==> config.mk <==
export PLATFORM = asap7
export DESIGN_NAME = sseg_scan_mux
export DESIGN_NICKNAME = d
export VERILOG_FILES = /design/src/rtl/sseg_pkg.sv /design/src/rtl/sseg_hex_decode.sv /design/src/rtl/sseg_scan_mux.sv
export SDC_FILE = /design/constraint.sdc
export NUM_CORES = 1
export LEC_CHECK = 0
export ABC_CLOCK_PERIOD_IN_PS = 440
export CAP_MARGIN = 5
export CORE_ASPECT_RATIO = 0.5
export CORE_MARGIN = 1
export CORE_UTILIZATION = 50
export CORNER = TC
export CTS_BUF_LIST = BUFx4_ASAP7_75t_R BUFx8_ASAP7_75t_R
export CTS_CLUSTER_SIZE = 30
export DETAILED_ROUTE_END_ITERATION = 8
export DONT_BUFFER_PORTS = 1
export HOLD_SLACK_MARGIN = 12.0
export MAX_ROUTING_LAYER = M5
export PLACE_DENSITY = 0.68
export REMOVE_ABC_BUFFERS = 1
export SYNTH_ARGS = -nofsm -noshare
export SYNTH_HDL_FRONTEND = slang
export SYNTH_SLANG_ARGS = --single-unit
export TNS_END_PERCENT = 10
==> constraint.sdc <==
# times in ps, capacitances in fF
create_clock -name clk -period 440 [get_ports clk]
set_input_delay 22 -clock clk [delete_from_list [all_inputs] [get_ports clk]]
set_output_delay 22 -clock clk [all_outputs]
set_load 2 [all_outputs]
==> src/rtl/sseg_pkg.sv <==
// Shared constants for the scanned 7-segment driver.
// Provides the segment bit positions, the hex font and the digit index type.
package sseg_pkg;

  localparam int SEG_A = 0;
  localparam int SEG_G = 6;
  localparam int SEG_W = SEG_G - SEG_A + 1;

  // Active-high font, bit0 = a ... bit6 = g; lower-case b and d keep 6/8 and B/D apart.
  localparam logic [SEG_W-1:0] HEX_FONT [16] = '{
    7'h3F, 7'h06, 7'h5B, 7'h4F, 7'h66, 7'h6D, 7'h7D, 7'h07,
    7'h7F, 7'h6F, 7'h77, 7'h7C, 7'h39, 7'h5E, 7'h79, 7'h71
  };

  // Wide enough for up to eight digits.
  typedef logic [2:0] digit_idx_t;

  function automatic int cnt_width(input int n);
    return (n > 1) ? $clog2(n) : 1;
  endfunction

endpackage

==> src/rtl/sseg_hex_decode.sv <==
// Combinational nibble to active-high 7-segment pattern.
module sseg_hex_decode
  import sseg_pkg::*;
(
  input  logic [3:0]       nibble_i,
  output logic [SEG_W-1:0] seg_o
);

  always_comb begin
    seg_o = HEX_FONT[nibble_i];
  end

endmodule

==> src/rtl/sseg_scan_mux.sv <==
// N-digit time-multiplexed 7-segment driver with tear-free loading,
// leading-zero blanking and frame-based blinking.
module sseg_scan_mux
  import sseg_pkg::*;
#(
  parameter int NUM_DIGITS   = 2,
  parameter int REFRESH_DIV  = 2,
  parameter int BLINK_FRAMES = 64
) (
  input  logic                    clk,
  input  logic                    reset,
  input  logic [4*NUM_DIGITS-1:0] value_i,
  input  logic [NUM_DIGITS-1:0]   dp_i,
  input  logic                    load_i,
  input  logic                    blank_lz_i,
  input  logic                    blink_en_i,
  output logic [SEG_W-1:0]        seg_o,
  output logic                    dp_o,
  output logic [NUM_DIGITS-1:0]   digit_sel_o,
  output logic                    pending_o,
  output logic                    frame_o
);

  localparam int TW = cnt_width(REFRESH_DIV);
  localparam int FW = cnt_width(BLINK_FRAMES);
  localparam logic [TW-1:0] TICK_LAST  = TW'(REFRESH_DIV - 1);
  localparam logic [FW-1:0] FRAME_LAST = FW'(BLINK_FRAMES - 1);
  localparam digit_idx_t    IDX_LAST   = digit_idx_t'(NUM_DIGITS - 1);

  logic [TW-1:0]           tick_q, tick_d;
  digit_idx_t              idx_q, idx_d;
  logic [4*NUM_DIGITS-1:0] disp_val_q, disp_val_d;
  logic [NUM_DIGITS-1:0]   disp_dp_q, disp_dp_d;
  logic [4*NUM_DIGITS-1:0] pend_val_q, pend_val_d;
  logic [NUM_DIGITS-1:0]   pend_dp_q, pend_dp_d;
  logic                    pend_q, pend_d;
  logic [FW-1:0]           frame_cnt_q, frame_cnt_d;
  logic                    phase_q, phase_d;

  logic                    tick_last;
  logic                    wrap;

  assign tick_last = (tick_q == TICK_LAST);
  assign wrap      = tick_last && (idx_q == IDX_LAST);

  always_comb begin
    tick_d      = tick_q;
    idx_d       = idx_q;
    disp_val_d  = disp_val_q;
    disp_dp_d   = disp_dp_q;
    pend_val_d  = pend_val_q;
    pend_dp_d   = pend_dp_q;
    pend_d      = pend_q;
    frame_cnt_d = frame_cnt_q;
    phase_d     = phase_q;

    if (tick_last) begin
      tick_d = '0;
      idx_d  = (idx_q == IDX_LAST) ? '0 : idx_q + digit_idx_t'(1);
    end else begin
      tick_d = tick_q + TW'(1);
    end

    // The display register only changes on the wrap edge so a frame never mixes old and new digits.
    if (wrap) begin
      pend_d = 1'b0;
      if (load_i) begin
        disp_val_d = value_i;
        disp_dp_d  = dp_i;
      end else if (pend_q) begin
        disp_val_d = pend_val_q;
        disp_dp_d  = pend_dp_q;
      end
      if (frame_cnt_q == FRAME_LAST) begin
        frame_cnt_d = '0;
        phase_d     = ~phase_q;
      end else begin
        frame_cnt_d = frame_cnt_q + FW'(1);
      end
    end else if (load_i) begin
      pend_val_d = value_i;
      pend_dp_d  = dp_i;
      pend_d     = 1'b1;
    end
  end

  always_ff @(posedge clk) begin
    if (reset) begin
      tick_q      <= '0;
      idx_q       <= '0;
      disp_val_q  <= '0;
      disp_dp_q   <= '0;
      pend_val_q  <= '0;
      pend_dp_q   <= '0;
      pend_q      <= 1'b0;
      frame_cnt_q <= '0;
      phase_q     <= 1'b0;
    end else begin
      tick_q      <= tick_d;
      idx_q       <= idx_d;
      disp_val_q  <= disp_val_d;
      disp_dp_q   <= disp_dp_d;
      pend_val_q  <= pend_val_d;
      pend_dp_q   <= pend_dp_d;
      pend_q      <= pend_d;
      frame_cnt_q <= frame_cnt_d;
      phase_q     <= phase_d;
    end
  end

  logic [3:0]       sel_nib;
  logic             sel_dp;
  logic             sel_blank;
  logic             upper_zero;
  logic [SEG_W-1:0] font_seg;
  logic             blink_off;

  // Walking down from the top digit, upper_zero means nibbles i..N-1 are all zero.
  always_comb begin
    sel_nib    = '0;
    sel_dp     = 1'b0;
    sel_blank  = 1'b0;
    upper_zero = 1'b1;
    for (int i = NUM_DIGITS - 1; i >= 0; i--) begin
      upper_zero = upper_zero && (disp_val_q[4*i +: 4] == 4'h0);
      if (idx_q == digit_idx_t'(i)) begin
        sel_nib   = disp_val_q[4*i +: 4];
        sel_dp    = disp_dp_q[i];
        sel_blank = blank_lz_i && (i != 0) && upper_zero;
      end
    end
  end

  always_comb begin
    digit_sel_o = '0;
    for (int i = 0; i < NUM_DIGITS; i++) begin
      digit_sel_o[i] = (idx_q == digit_idx_t'(i));
    end
  end

  sseg_hex_decode u_hex_decode (
    .nibble_i (sel_nib),
    .seg_o    (font_seg)
  );

  assign blink_off = blink_en_i && phase_q;
  assign seg_o     = (sel_blank || blink_off) ? '0 : font_seg;
  assign dp_o      = blink_off ? 1'b0 : sel_dp;
  assign pending_o = pend_q;
  assign frame_o   = wrap;

endmodule

# [After elaboration in Yosys (flattened, before gate mapping)]
# Memory sizes are Yosys's and may differ from the RTL's.
# Index checks and enable logic that the tools add are counted.
[op_classes] addsub=3 n_lt_le_gt_ge=1 n_eq_ne=2 mux=16 bitwise_logic=3 reduce_logical=12
[op_table] cell="$mux W7" count=3
[op_table] cell="$mux W8" count=2
[op_table] cell="$mux W4" count=2
[op_table] cell="$add A6 B1 Y6 const B" count=1
[op_table] cell="$eq A6 B6 Y1 const B" count=1
[op_table] cell="$mux W6" count=1
[op_table] cell="$reduce_and A2 Y1" count=3
[op_table] cell="$ge A5 B5 Y1 const B" count=1
[op_table] cell="$mux W1" count=5
[op_table] cell="$not A4 Y5" count=1
[op_table] cell="$logic_not A4 Y1" count=1
[op_table] cell="$mux W2" count=2
[op_table] cell="$reduce_or A2 Y1" count=2
[op_table] cell="$add A3 B1 Y3 const B" count=1
[op_table] cell="$eq A3 B1 Y1 const B" count=1
[op_table] cell="$logic_and A1 B1 Y1" count=3
[op_table] cell="$logic_not A3 Y1" count=1
[op_table] cell="$mux W3" count=1
[op_table] cell="$not A1 Y1" count=2
[op_table] cell="$reduce_bool A2 Y1" count=1
[op_table] cell="$add A1 B1 Y1 const B" count=1
[op_table] cell="$logic_or A1 B1 Y1" count=1
[word_totals] register_bits=32 rom_bits=112 inputBits=15 elab_cells=47 memories=1
[mem_list] memory="(no name shown)" depth=16 width=7 read_ports=1 rd_ports_with_merged_regs=0 wr=0 line="sseg_hex_decode.sv:10" source="seg_o = HEX_FONT[nibble_i];"

# [Longest topological paths before layout]
# Gate-level depths: netlist (run 1).
[depth] depth_word=8 ltp_mapped=8 ltp_nobuf=5

# [Hierarchy]
# Synthesis (run 1) repeated with hierarchy kept, for this count alone.
[unflattened] cells_unflattened=205 hier_area_um2=26.200
[modules_own_cells] module="sseg_scan_mux" n_inst=1 cells_each=174 area_per_inst_um2=22.891 seq_area_each_um2=9.331
[modules_own_cells] module="sseg_hex_decode" n_inst=1 cells_each=31 area_per_inst_um2=3.310 seq_area_each_um2=0.000

# [Worst setup path before layout (run 1)]
# No wires, ideal clock.
[synth_timing] path_kind="register to output" from="register idx_q[1]" to="output port seg_o[1]" arrival_time_ps=271.3 required_ps=418.0 path_slack_ps=146.7 stages_incl_launch_ff=7 path_cell_list="DFFHQNx1 -> NAND2x1 -> BUFx2 -> AOI211x1 -> OR3x1 -> AO21x1 -> OA211x2"
[synth_via] elab_chain_len=8
[synth_lines] element="start: declaration" line="sseg_scan_mux.sv:31" source="digit_idx_t idx_q, idx_d;"
[synth_lines] element="start signal: assignment" line="sseg_scan_mux.sv:100" source="idx_q <= idx_d;"
[synth_lines] element="$eq A3 B1 Y1" line="sseg_scan_mux.sv:126" source="if (idx_q == digit_idx_t'(i)) begin"
[synth_lines] element="$mux W4 (2 in a row)" line="sseg_scan_mux.sv:126"
[synth_lines] element="$not A4 Y5 (not written as such)" line="sseg_hex_decode.sv:10"
[synth_lines] element="$mem_v2 Z16 W7"
[synth_lines] element="$mux W7 (not written as such) (2 in a row)" line="sseg_hex_decode.sv:10"
[synth_lines] element="$mux W7 *" line="sseg_scan_mux.sv:147" source="assign seg_o = (sel_blank || blink_off) ? '0 : font_seg;"
[synth_lines] element="end: declaration" line="sseg_scan_mux.sv:17" source="output logic [SEG_W-1:0] seg_o,"
# Mark *: on every way between the ends. The rest lies on a longest branch, timed or not. The select of a mux whose other input is x is not followed.

# [Worst setup path after layout (run 1)]
# Ends and elaborated chain as after synthesis.

==> flow_summary.yaml, run 1 <==
sta:
  worst_pin_slew_ps: 187
  finalWorstSetupSlack_ps: 51.5
  hold_viol_final: 0
  period_minus_slack_ps: 388
  whs_ps: 16.2
  finalSetupTns_ps: 0
  finalSetupViolCount: 0
  fmax_mhz: 2570
  relSlewSlack_pct: 41.5
  fin_crit_sh_pct: 88.3
  skew_ps: 2.89
  drv_slew: 0
  rsz0062_at_grt: "no"
logic_synthesis:
  syn_avg_cell_area_um2: 0.132
  synth_compound_area_share_pct: 27.3
  synth_fa_ha_area_share_pct: 0.515
  synth_area_leaders: "DFFHQNx1 37%, OA211x2 12%, NAND2x1 11%"
  ys_ff_latch: 32
  synth_comb_area_leader: "simple AND/OR/NAND/NOR gates"
  synth-xor-area-share_pct: 1.95
  synth_top_area_share_pct: 36.6
  synth_simple_gate_area_share_pct: 28.4
  synth_largest_area_cell: "DFFHQNx1"
  yosysUniqueCellTypes: 28
  yosys_warnings: 1
  ys_seq_area_share_pct: 36.6
  syn-cell-area_um2: 25.5
  synthCells: 193
global_route:
  grt_pass1_vias: 1677
  grt_max_degree: 32
  track_usage_pct: 8.67
  grt_overflow: 0
  grt_pass1_wl_um: 736
run:
  max-cap-violations: 0
cts:
  cts_tree: "built"
  postCtsSetupBuffers: 0
  cts.path.max_buffers: 2
  cts_resized: 0
  worstSkewPairLatency_ps: 54
  root_buffer: "BUFx4"
  cts_sinks: 32
  cts_hold_buf: 25
  cts_max_level: 2
  cts.clk_slew.worst_paths_ps: 21
  cts_inserted_buffers: 5
floorplan:
  core.rowCount: 18
  die_area_um2: 85.3
  start_util_pct: 52.2
  coreArea_um2: 48.8
  die_y_um: 7.05
  die_x_um: 12.1
  io_pins: 27
power_and_ir_drop:
  clkPwrFrac_pct: 27.3
  p_per_area_nw_per_um2: 7280
  swShare_pct: 29.6
  seq_power_share_pct: 46.8
  peakVddDrop_mv: 3.04
  p_int_mw: 0.144
  leakage_nw: 23.5
  p_sw_mw: 0.0605
  p_comb_share_pct: 25.9
worst_hold_path:
  holdCritPathClass: "input port to register"
  hold_depth: 3
layout:
  final_core_util_pct: 57.5
  drive_above_1_share_pct: 39.3
  antenna_cells: 0
  nets: 228
  syn_to_final_growth_pct: 10.2
  final_cell_mix: "32 x NAND2x1, 32 x DFFHQNx1, 26 x OA211x2, 25 x BUFx2, 15 x AO21x1"
  post-route-cell-area_um2: 28.1
setup_path:
  cp-end-kind: "primary output"
  worst-endpoint-required_ps: 418
  max_stage_delay_ps: 69
  crit_type: "register to primary output"
  worstPathArrival_ps: 366
  start_kind: "register"
  rrSetupSlack_ps: 102
  crit_chain: "NAND2x1 > AOI211x1 > OR3x1 > AO21x1 > OA211x2"
  reg2reg_depth: 6
  crit_fanout: 13
  slowest_stage: "DFFHQNx1"
placement:
  dp_slack_ps: 104
  hpwlAfterDp_um: 301
  dpl_cell_area_um2: 25.5
  place.gp.congestion: 0.544
  portBuffers: 0
route:
  dr.pass1.iters: 3
  via_count: 1770
  routed_wl_um: 438
  routed_via_density: 7.08
  drc: 0
  wl_per_cell_um: 1.75
  ant_nets: 0
  drt_iter0_drc: 70
run_status:
  status: "finished clean"
==> per-layer routing <==
metal	wire length, um	part of all wire [%]	track usage [%]	vias to the layer above
M7	0	0	-	-
M6	0	0	-	0
M5	21	4.8	2.73	0
M4	30	6.8	2.95	29
M3	182	42	11.4	79
M2	205	47	15.8	939
M1	-	-	-	723
==> power groups by stage <==
stage / sequential [mW] / clock (mW) / combinational, mW
2_1_floorplan: 0.0986 / 0 / 0.0433
3_3_place_gp: 0.0991 / 0 / 0.0471
3_5_place_dp: 0.0991 / 0 / 0.0474
4_1_cts: 0.0958 / 0.0570 / 0.0532
5_1_grt: 0.0959 / 0.0600 / 0.0554
6_report: 0.0957 / 0.0557 / 0.0529
==> critical path, delay by kind of cell (launching register included) <==
kind | cells | cell delay, ps
AOI/OAI and AO/OA | 3 | 126
DFF | 1 | 69
and+or+nand+nor | 2 | 114
==> cell families (layout without fill, tap and decap cells) <==
kind of cell | Yosys count | after routing
AND/OR/NAND/NOR | 81 | 81
AO/OA/AOI/OAI | 57 | 57
flip-flops | 32 | 32
buffers and inverters | 19 | 40
XOR/XNOR | 3 | 3
adder cells (fa/ha/maj) | 1 | 1
==> cell usage after synthesis <==
library cell / n
OAI21x1: 1
AND3x1: 9
OR2x2: 4
BUFx2: 10
NOR2x1: 11
OA21x2: 3
XNOR2x2: 1
AO211x2: 4
NAND2x1: 32
INVx1: 6
INVx2: 1
MAJx2: 1
AOI211x1: 5
OR5x1: 1
AND2x4: 1
AOI22x1: 1
OR3x1: 11
AND2x2: 9
AOI21x1: 1
AO21x1: 15
OR4x1: 2
XNOR2x1: 1
XOR2x2: 1
DFFHQNx1: 32
OA211x2: 26
AND5x1: 1
BUFx6f: 2
AO32x1: 1
==> through the flow <==
stage	power, mW	cells
3_5_place_dp	0.147	217
4_1_cts	0.206	250
6_report	0.204	250
2_1_floorplan	0.142	181
3_3_place_gp	0.146	217
5_1_grt	0.211	250
==> registers in the layout, indices dropped and copies added (netlist names) <==
| register | flops |
|---|---|
| tick_last | 1 |
| pend_dp_q | 2 |
| pending_o | 1 |
| pend_val_q | 8 |
| phase_q | 1 |
| idx_q | 3 |
| disp_val_q | 8 |
| frame_cnt_q | 6 |
| disp_dp_q | 2 |
==> cell type report <==
| cell class | count | area [um2] |
|---|---|---|
| clock buffers | 6 | 0.612 |
| clock inverters | 2 | 0.131 |
| fillers | 270 | 20.7 |
| inverters | 7 | 0.321 |
| multi-input cells | 142 | 14.8 |
| flip-flops and latches | 32 | 9.33 |
| well taps | 36 | 1.05 |
| repair buffers | 25 | 1.82 |
==> worst paths after layout <==
check,start,to
worst max register to register,idx_q[1],pend_val_q[4]
worst min-delay path,value_i[5],pend_val_q[5]
worst min register to register,frame_cnt_q[2],frame_cnt_q[2]
worst max-delay path,idx_q[1],seg_o[1]
Note: power is estimated with default switching activity, not from simulation.
==> run 2: changes to the inputs <==
==> constraint.sdc (replaced) <==
# times in ps, capacitances in fF
create_clock -name clk -period 440 [get_ports clk]
set_input_delay 110 -clock clk [delete_from_list [all_inputs] [get_ports clk]]
set_output_delay 110 -clock clk [all_outputs]
set_load 2 [all_outputs]
==> run 2 against run 1 <==
Against the previous run: critical path type unchanged; critical path depth up 1; sequential cell count unchanged; cell count down 7.2%.
==> flow_summary.yaml, run 2 (same netlist as run 1, synthesis figures left out) <==
placement:
  hpwlAfterDp_um: 295
  place.gp.congestion: 0.580
  dp_slack_ps: 51.9
  portBuffers: 0
route:
  ant_nets: 0
  drt_iter0_drc: 38
  drc: 0
  via_count: 1676
  routed_via_density: 7.22
  wl_per_cell_um: 1.75
  dr.pass1.iters: 2
  routed_wl_um: 405
setup_path:
  start_kind: "register"
  worstPathArrival_ps: 319
  crit_fanout: 9
  rrSetupSlack_ps: 106
  worst-endpoint-required_ps: 330
  crit_type: "register to primary output"
  cp-end-kind: "primary output"
sta:
  drv_slew: 0
  period_minus_slack_ps: 429
  finalSetupTns_ps: 0
  hold_viol_final: 0
  rsz0062_at_grt: "no"
  finalSetupViolCount: 0
  skew_ps: 3.10
  worst_pin_slew_ps: 190
  fin_crit_sh_pct: 97.5
  fmax_mhz: 2330
  relSlewSlack_pct: 40.7
  whs_ps: 47.4
  finalWorstSetupSlack_ps: 11.1
layout:
  syn_to_final_growth_pct: 5.95
  drive_above_1_share_pct: 34.7
  final_cell_mix: "31 x NAND2x1, 31 x DFFHQNx1, 26 x OA211x2, 15 x AO21x1"
  nets: 210
  reg_top3: "disp_val_q (8), pend_val_q (8), frame_cnt_q (6)"
  fill_cells: 259
  antenna_cells: 0
  final_core_util_pct: 55.3
worst_hold_path:
  holdCritPathClass: "input port to register"
global_route:
  track_usage_pct: 8.05
  grt_pass1_wl_um: 695
  grt_max_degree: 32
  grt_overflow: 0
  grt_pass1_vias: 1552
floorplan:
  start_util_pct: 52.2
  die_area_um2: 85.3
  die_y_um: 7.05
  coreArea_um2: 48.8
  die_x_um: 12.1
  core.rowCount: 18
  io_pins: 27
cts:
  worstSkewPairLatency_ps: 54
  cts_sinks: 32
  cts.path.max_buffers: 2
  cts_tree: "built"
  cts_max_level: 2
  cts.clk_slew.worst_paths_ps: 19
  cts_inserted_buffers: 5
  root_buffer: "BUFx4"
power_and_ir_drop:
  p_per_area_nw_per_um2: 7460
  finalPower_mw: 0.202
  peakVddDrop_mv: 2.79
  leakage_nw: 22.9
run_status:
  status: "finished clean"
run:
  max-cap-violations: 0
run 2: cell types whose count changed in the layout (fill, tap and decap cells not counted):
cell,before,now
DFFHQNx1,32,31
DFFHQNx2,0,1
BUFx3,0,6
NAND2x2,0,1
BUFx2,25,0
NAND2x1,32,31
BUFx6f,0,1
run 2: stage by stage:
stage,area [um2],cells
floorplan,24.5,181
global placement,25.7,219
detailed placement,25.7,219
CTS,26.9,231
global route,27.0,232
finish,27.0,232
run 2: path summary, 6_finish.rpt:
check	from	endpoint	depth (start not counted)
setup / recovery	idx_q[1]	seg_o[5]	6
setup reg to reg	idx_q[0]	disp_val_q[5]	6
hold / removal	reset	idx_q[1]	1
hold reg to reg	frame_cnt_q[5]	frame_cnt_q[5]	2
run 2: where the power goes:
part           switching (mW)  internal [mW]  total, mW
sequential            0.00398         0.0913     0.0953
clock                  0.0292         0.0260     0.0551
combinational          0.0249         0.0261     0.0511
total                  0.0581          0.143      0.202
run 2: repair_timing:
action,in CTS,in global routing
hold buffers,0,0
setup buffers,4,1
pin swaps,2,1
resized for setup,1,1
endpoints found under the setup margin,4,3
run 2: critical path, cell delays in order (launching register included):
cell and delay [ps]:
DFFHQNx1 73, NAND2x2 39, BUFx3 32, AO211x2 37, NAND2x1 15, OR3x1 28
OA211x2 39
run 2: cell type report:
| cell class | instances | area [um2] | share of cell area [%] |
|---|---|---|---|
| Multi-Input combinational cell | 142 | 14.9 | 55.1 |
| Timing Repair Buffer | 7 | 0.671 | 2.48 |
| Tap cell | 36 | 1.05 | 3.89 |
| Clock inverter | 2 | 0.131 | 0.486 |
| Clock buffer | 6 | 0.612 | 2.27 |
| Inverter | 7 | 0.321 | 1.19 |
| Sequential cell | 32 | 9.35 | 34.6 |
run 2: layer usage:
metal,wire [um],vias up,GRT usage (%),part of all wire [%]
M1,-,687,-,-
M2,180,889,14.8,44
M3,173,77,10.8,43
M4,34,23,2.86,8.4
M5,17,0,1.82,4.2
M6,0,0,-,0
M7,0,-,-,0
==> run 3: changes to the inputs <==
--- a/config.mk
+++ b/config.mk
@@ -5,7 +5,8 @@
 export SDC_FILE = /design/constraint.sdc
 export NUM_CORES = 1
 export LEC_CHECK = 0
-export ABC_CLOCK_PERIOD_IN_PS = 440
+export ABC_AREA = 0
+export ABC_CLOCK_PERIOD_IN_PS = 500
 export CAP_MARGIN = 5
 export CORE_ASPECT_RATIO = 0.5
 export CORE_MARGIN = 1
==> constraint.sdc (replaced) <==
# times in ps, capacitances in fF
create_clock -name clk -period 500 [get_ports clk]
set_input_delay 125 -clock clk [delete_from_list [all_inputs] [get_ports clk]]
set_output_delay 125 -clock clk [all_outputs]
set_load 2 [all_outputs]
==> run 3 against run 2 <==
Against the previous run: routed wire length up 3.0%; sequential cell count unchanged; via count fell by 1.3%; global-route usage grew 0.14 points; setup slack better by 9.5 ps; clock-buffer cell count down 1; final area is 2.6% lower; cell count down 3.0%; sequential share of layout area rose by 0.87 points; worst hold slack gained 13 ps; highest routed layer unchanged.
==> flow_summary.yaml, run 3 (same netlist as run 1, synthesis figures left out) <==
layout:
  syn_to_final_growth_pct: 3.20
  drive_above_1_share_pct: 31.7
  post-route-cell-area_um2: 26.3
  reg_top3: "disp_val_q (8), pend_val_q (8), frame_cnt_q (6)"
  antenna_cells: 0
  final_cell_mix: "32 x DFFHQNx1, 31 x NAND2x1, 26 x OA211x2, 15 x AO21x1"
  nets: 203
  final_core_util_pct: 53.9
  layout_commonest_cell: "DFFHQNx1"
sta:
  relSlewSlack_pct: 42.0
  rsz0062_at_grt: "no"
  finalWorstSetupSlack_ps: 20.7
  fin_crit_sh_pct: 95.9
  finalSetupViolCount: 0
  skew_ps: 2.91
  hold_viol_final: 0
  drv_slew: 0
  worst_pin_slew_ps: 186
  period_minus_slack_ps: 479
  whs_ps: 60.5
  fmax_mhz: 2090
  finalSetupTns_ps: 0
setup_path:
  cp-end-kind: "primary output"
  start_kind: "register"
  reg2reg_depth: 5
  worst-endpoint-required_ps: 375
  crit_type: "register to primary output"
  worstPathArrival_ps: 354
  crit_fanout: 10
route:
  drt_iter0_drc: 46
  dr.pass1.iters: 4
  routed_via_density: 7.36
  routed_wl_um: 417
  wl_per_cell_um: 1.85
  drc: 0
  ant_nets: 0
  via_count: 1655
global_route:
  grt_overflow: 0
  grt_util_m2_pct: 15.5
  grt-busiest-layer: "M2"
  grt_max_degree: 32
  grtUsagem3_pct: 10.1
  grtUsagem4_pct: 3.13
  grt_pass1_wl_um: 693
  grt_pass1_vias: 1457
  track_usage_pct: 8.19
run:
  max-cap-violations: 0
cts:
  cts_max_level: 2
  root_buffer: "BUFx4"
  cts.clk_slew.worst_paths_ps: 22
  cts_sinks: 32
  worstSkewPairLatency_ps: 55
  cts.path.max_buffers: 2
  cts_hold_buf: 0
  cts_tree: "built"
  cts_inserted_buffers: 5
  postCtsSetupBuffers: 0
  cts_resized: 0
floorplan:
  die_area_um2: 85.3
  coreArea_um2: 48.8
  io_pins: 27
  die_x_um: 12.1
  start_util_pct: 52.2
  core.rowCount: 18
  die_y_um: 7.05
power_and_ir_drop:
  seq_power_share_pct: 48.2
  leakage_nw: 21.6
  p_per_area_nw_per_um2: 6630
  swShare_pct: 30.6
  p_comb_share_pct: 23.9
  p_sw_mw: 0.0535
  peakVddDrop_mv: 1.68
  clkPwrFrac_pct: 28.0
  p_int_mw: 0.121
worst_hold_path:
  hold_depth: 1
  holdCritPathClass: "input port to register"
placement:
  dp_slack_ps: 73.6
  hpwlAfterDp_um: 297
  portBuffers: 0
  place.gp.congestion: 0.577
  dpl_cell_area_um2: 25.5
run_status:
  status: "finished clean"
run 3: cell type report:
class	count	area [um2]
Clock buffer	5	0.510
Tap cell	36	1.05
Sequential cell	32	9.33
Inverter	7	0.321
Clock inverter	3	0.219
Fill cell	257	22.5
Multi-Input combinational cell	142	14.9
run 3: routing by layer:
metal	vias to the layer above	wire [um]	part of all wire, %
M1	674	-	-
M2	873	190	46
M3	81	173	41
M4	27	34	8.2
M5	0	18	4.3
M6	0	0	0
M7	-	0	0
run 3: final timing paths:
check,startpoint,endpoint,slack [ps]
min reg2reg,frame_cnt_q[5],frame_cnt_q[5],66
max reg2reg,idx_q[0],disp_val_q[2],181
min,reset,idx_q[1],60
max,idx_q[0],seg_o[3],21
run 3: power groups by stage:
stage          clock, mW  combinational, mW  sequential, mW
2_1_floorplan          0             0.0381          0.0867
3_3_place_gp           0             0.0416          0.0871
3_5_place_dp           0             0.0417          0.0871
4_1_cts           0.0496             0.0419          0.0841
5_1_grt           0.0526             0.0437          0.0843
6_report          0.0488             0.0416          0.0841
run 3: worst max-delay path, cell delays in order (launching register included):
cell and delay [ps]:
DFFHQNx1 84, INVx2 42, AOI211x1 65, OR3x1 50
AO32x1 33, AND2x2 23
run 3: metrics by stage:
stage	cells	total power, mW
after floorplan	181	0.125
after global placement	217	0.129
after detailed placement	217	0.129
after CTS	225	0.176
after global routing	225	0.181
final	225	0.175
